==> config.mk <==
export PLATFORM = asap7
export DESIGN_NAME = pipeline_catch_buffer
export DESIGN_NICKNAME = d
export VERILOG_FILES = /design/src/rtl/pipeline_catch_buffer.sv
export SDC_FILE = /design/constraint.sdc
export NUM_CORES = 1
export LEC_CHECK = 0
export BUFFER_PORTS_ARGS = -buffer_cell BUFx2_ASAP7_75t_R
export CORE_MARGIN = 1.2
export CORE_UTILIZATION = 27
export CORNER = WC
export CTS_BUF_LIST = BUFx16f_ASAP7_75t_R
export DETAILED_ROUTE_END_ITERATION = 16
export GPL_ROUTABILITY_DRIVEN = 0
export PLACE_DENSITY_LB_ADDON = 0.1
export SLEW_MARGIN = 40
export SYNTH_ARGS = -nofsm -noshare
export SYNTH_HDL_FRONTEND = slang
export SYNTH_SLANG_ARGS = --single-unit
==> constraint.sdc <==
# times in ps, capacitances in fF
create_clock -name clk -period 477 [get_ports clk]
set_input_delay 23.85 -clock clk [delete_from_list [all_inputs] [get_ports clk]]
set_output_delay 23.85 -clock clk [all_outputs]
set_load 2 [all_outputs]
==> src/rtl/pipeline_catch_buffer.sv <==
// -----------------------------------------------------------------------------
// pipeline_catch_buffer
//
// Catch buffer placed directly behind a fixed-latency pipeline that cannot
// stall. Issue slots into the pipeline are granted against a credit counter,
// one credit per FIFO entry, so every result that eventually leaves the
// pipeline already has a reserved slot. Results are held in a circular FIFO
// and presented downstream on a valid/ready interface.
//
// Handshakes: a transfer happens on a rising clk edge where valid && ready.
// valid never depends on ready; once m_valid is high it stays high with
// m_data stable until the beat is taken.
//
// Parameters:
//   Width : payload width
//   Depth : FIFO entries and issue credits (>= 1, any value)
//   CntW  : derived counter width, not overridable
//
// Ports:
//   clk          : clock, all state updates on the rising edge
//   rst          : synchronous active-high reset
//   s_valid      : producer wants to issue an item into the pipeline
//   s_ready      : issue granted (a credit is available)
//   pipe_valid   : pipeline output qualifier
//   pipe_data    : pipeline output data
//   m_valid      : downstream data available
//   m_ready      : downstream accepts
//   m_data       : head-of-FIFO data (0 while empty)
//   credits      : free credits
//   overflow_err : sticky, a pipeline beat arrived with the FIFO full
//
// Optional feature (macro PIPELINE_CATCH_BUFFER_BYPASS_EN):
//   When defined and the FIFO is empty, a pipe_valid beat is forwarded to
//   m_valid/m_data combinationally. If it is accepted in the same cycle it is
//   never written. When undefined, results always spend one cycle in the FIFO.
// -----------------------------------------------------------------------------
module pipeline_catch_buffer #(
    parameter  int Width = 8,
    parameter  int Depth = 4,
    localparam int CntW  = $clog2(Depth + 1)
) (
    input  logic             clk,
    input  logic             rst,
    input  logic             s_valid,
    output logic             s_ready,
    input  logic             pipe_valid,
    input  logic [Width-1:0] pipe_data,
    output logic             m_valid,
    input  logic             m_ready,
    output logic [Width-1:0] m_data,
    output logic [CntW-1:0]  credits,
    output logic             overflow_err
);

    localparam int              PtrW     = (Depth > 1) ? $clog2(Depth) : 1;
    localparam logic [CntW-1:0] DepthCnt = CntW'(Depth);
    localparam logic [PtrW-1:0] LastPtr  = PtrW'(Depth - 1);

    // -------------------------------------------------------------------------
    // State
    // -------------------------------------------------------------------------
    logic [Width-1:0] storage [Depth];
    logic [PtrW-1:0]  wr_ptr;
    logic [PtrW-1:0]  rd_ptr;
    logic [CntW-1:0]  count;
    logic [CntW-1:0]  credit_cnt;
    logic             overflow_q;

    // -------------------------------------------------------------------------
    // Combinational control
    // -------------------------------------------------------------------------
    logic fifo_empty;
    logic fifo_full;
    logic bypass;       // beat is presented straight from pipe_* this cycle
    logic bypass_take;  // bypassed beat is consumed without touching storage
    logic issue;
    logic pop;          // downstream transfer, including a bypassed one
    logic fifo_pop;     // transfer that removes the FIFO head
    logic fifo_write;
    logic drop;

    always_comb begin
        fifo_empty = (count == '0);
        fifo_full  = (count == DepthCnt);

`ifdef PIPELINE_CATCH_BUFFER_BYPASS_EN
        bypass = fifo_empty && pipe_valid;
`else
        bypass = 1'b0;
`endif

        s_ready = (credit_cnt != '0);
        issue   = s_valid && s_ready;

        m_valid = !fifo_empty || bypass;
        if (bypass) begin
            m_data = pipe_data;
        end else if (fifo_empty) begin
            // Storage is never reset, so hide it while nothing is queued.
            m_data = '0;
        end else begin
            m_data = storage[rd_ptr];
        end

        pop         = m_valid && m_ready;
        fifo_pop    = pop && !fifo_empty;
        bypass_take = bypass && m_ready;

        // A full FIFO still accepts a beat when its head leaves in the same
        // cycle; otherwise the beat has nowhere to go and is dropped.
        fifo_write = pipe_valid && !bypass_take && (!fifo_full || fifo_pop);
        drop       = pipe_valid && fifo_full && !fifo_pop;

        credits      = credit_cnt;
        overflow_err = overflow_q;
    end

    // -------------------------------------------------------------------------
    // Storage (contents intentionally not reset)
    // -------------------------------------------------------------------------
    always_ff @(posedge clk) begin
        if (fifo_write) begin
            storage[wr_ptr] <= pipe_data;
        end
    end

    // -------------------------------------------------------------------------
    // Pointers, occupancy, credits, error flag
    // -------------------------------------------------------------------------
    always_ff @(posedge clk) begin
        if (rst) begin
            wr_ptr     <= '0;
            rd_ptr     <= '0;
            count      <= '0;
            credit_cnt <= DepthCnt;
            overflow_q <= 1'b0;
        end else begin
            // Explicit wrap because Depth need not be a power of two.
            if (fifo_write) begin
                wr_ptr <= (wr_ptr == LastPtr) ? '0 : wr_ptr + PtrW'(1);
            end
            if (fifo_pop) begin
                rd_ptr <= (rd_ptr == LastPtr) ? '0 : rd_ptr + PtrW'(1);
            end

            if (fifo_write && !fifo_pop) begin
                count <= count + CntW'(1);
            end else if (fifo_pop && !fifo_write) begin
                count <= count - CntW'(1);
            end

            // issue implies credit_cnt != 0, so the decrement cannot wrap.
            // The increment is clamped so a producer that ignores s_ready
            // cannot push the counter above Depth.
            if (issue && !pop) begin
                credit_cnt <= credit_cnt - CntW'(1);
            end else if (pop && !issue && (credit_cnt != DepthCnt)) begin
                credit_cnt <= credit_cnt + CntW'(1);
            end

            if (drop) begin
                overflow_q <= 1'b1;
            end
        end
    end

endmodule

==> results.yml <==
critical_path:
  path_class: "register to register"
  endpoint_kind: "register"
  arrival_ps: 463
  setup.worst_path.start: "count[2]"
  crit_required_ps: 513
  critPathMaxFanout: 5
  reg2reg_depth: 7
  cp-start-kind: "register"
  r2r-start: "count[2]"
  ff2ff_setup_slack_ps: 50
timing:
  timing_worst_slew_pin_value_ps: 162.5
  drv_slew: 0
  fin_crit_ps: 427.0
  rsz0062_at_grt: "false"
  fin_crit_sh_pct: 89.53
  hold_viol_final: 0
  setup_viol: 0
  clock.fmax_mhz: 2342
  fin_tns_setup_ps: 0
  relSlewSlack_pct: 49.21
  skew_ps: 2.711
min_path:
  min-delay-start: "rst"
  hold_class: "input pin to register"
  hold_path_depth: 3
global_routing:
  grt_first_pass_wirelength_mm: 1.100
  first_global_vias: 2168
  track_usage_pct: 4.916
  grt_max_degree: 33
  grt-ovfl-total: 0
routing:
  wl_m4_um: 27
  drc_errors: 0
  avgViaCountPerCell: 6.137
  via_count: 2326
  wl_per_cell_um: 1.871
  first_pass_iters: 3
  dr_wl_m3_um: 339
  ant_nets: 0
  wl_m2_um: 321
  routed_wl_um: 709
  dr.first_iter.drc_count: 36
layout:
  drive_above_1_share_pct: 28.43
  final_common_cell: "INVx1"
  syn2layout_area_growth_pct: 15.77
  fin_nets: 312
  diodes: 0
  final_cell_mix: "48 x INVx1, 44 x DFFHQNx1, 39 x AND3x1, 39 x AO21x1, 33 x BUFx2"
yosys:
  syn_area_um2: 32.73
  ys_seq_elements: 45
  synth.distinct_cells: 29
  avgSynthCellArea_um2: 0.1203
  synthesis.nets: 286
  synthCells: 272
  ys_seq_area_share_pct: 40.09
  yosysWarnings: 1
  async_flop_share_pct: 0
  synth_flop_cell: "DFFHQNx1"
cts:
  hold_buffers: 0
  cts_buffers: 5
  cts_buffer_depth: 2
  cts-root-buf: "BUFx16f"
  worstSkewPairLatency_ps: 56
  cts_tree: "done"
  ctsResizeCount: 0
  cts_setup_buffers: 0
  ctsHtreeMaxLevel: 2
  clk_pin_slew_worst_paths_ps: 16
  cts_sinks: 45
placed_design:
  port_buffers: 26
  hpwl_um: 474.1
die:
  dieArea_um2: 179.8
  initial_core_util_pct: 27.65
  fp.dieW_um: 13.41
  die_height_um: 13.41
  core_area_um2: 118.4
  ios: 27
  core.rowCount: 40
run_status:
  status: "finished, final reports clean"
power_and_ir_drop:
  p_total_mw: 0.4353
  ir_drop_uv: 4298
  powerDensity_nw_per_um2: 11490
  p_leak_nw: 433.5
flow_run:
  max_cap_violations: 0
cells in the mapped netlist (2+ instances only):
library cell,number,area (um2)
BUFx6f,4,0.5832
AND2x2,6,0.5249
OA211x2,20,2.333
OA21x2,11,1.123
DFFHQNx1,45,13.12
INVx1,47,2.056
AO32x1,2,0.2333
NOR2x1,3,0.2624
NAND2x1,25,2.187
BUFx3,2,0.1750
OR2x2,2,0.1750
AND3x1,39,3.412
AO21x1,39,3.412
BUFx2,8,0.5832
AND4x1,4,0.4082
OR3x1,2,0.1750
worst max-delay path: stages, from the launching register on:
cell      delay [ps]
DFFHQNx1         101
AND3x4            58
INVx3             11
AO221x1           55
FAx1             101
INVx1             19
AO21x1            23
OA211x2           37
routing by layer:
layer | share of wire [%] | track usage, %
M2 | 45 | 11.33
M3 | 48 | 9.461
M4 | 3.8 | 1.568
M5 | 3.0 | 1.637
M6 | 0 | 0
M7 | 0 | 0
cell type report:
class                      instances  area (um2)
clock inverter                     3      0.1750
fill                             610       80.50
tap                               80       2.333
multi-input combinational        164       16.02
sequential                        45       13.14
timing repair buffer              34       2.493
inverter                          48       2.129
clock buffer                       5       1.604
power breakdown:
| group | internal, mW | total [mW] | switching, mW |
|---|---|---|---|
| Combinational | 0.0890 | 0.174 | 0.0849 |
| Clock | 0.0579 | 0.0925 | 0.0346 |
| Sequential | 0.149 | 0.169 | 0.0192 |
| Total | 0.296 | 0.435 | 0.139 |
kinds of logic after synthesis:
kind of cell    share of synthesized area, %
compound gates                         24.59
xor+xnor                              0.4900
fa+ha+maj                             0.6236
buf+inv                                10.96
flops                                  40.09
simple gates                           23.25
metrics by stage:
stage	util [%]	area (um2)	cells	hold slack, ps	setup slack, ps
2_1_floorplan	-	32.73	272	47.30	8.715
3_3_place_gp	30.50	36.11	371	78.36	46.31
3_5_place_dp	30.50	36.11	371	79.95	44.02
4_1_cts	32.01	37.89	379	17.16	48.56
5_1_grt	32.01	37.89	379	18.97	30.11
6_report	32.01	37.89	379	19.29	49.95
worst paths after layout:
kind                                       to
worst max-delay path                 count[1]
worst min-delay path               credits[1]
worst max register to register       count[1]
worst min register to register  storage[3][6]
sequential cells by signal, summed over array words and instances, names as in the netlist, named ones only:
name          count
storage          32
wr_ptr            2
overflow_err      1
credits           3
rd_ptr            2
count             3
(Power assumes the default switching activity.)
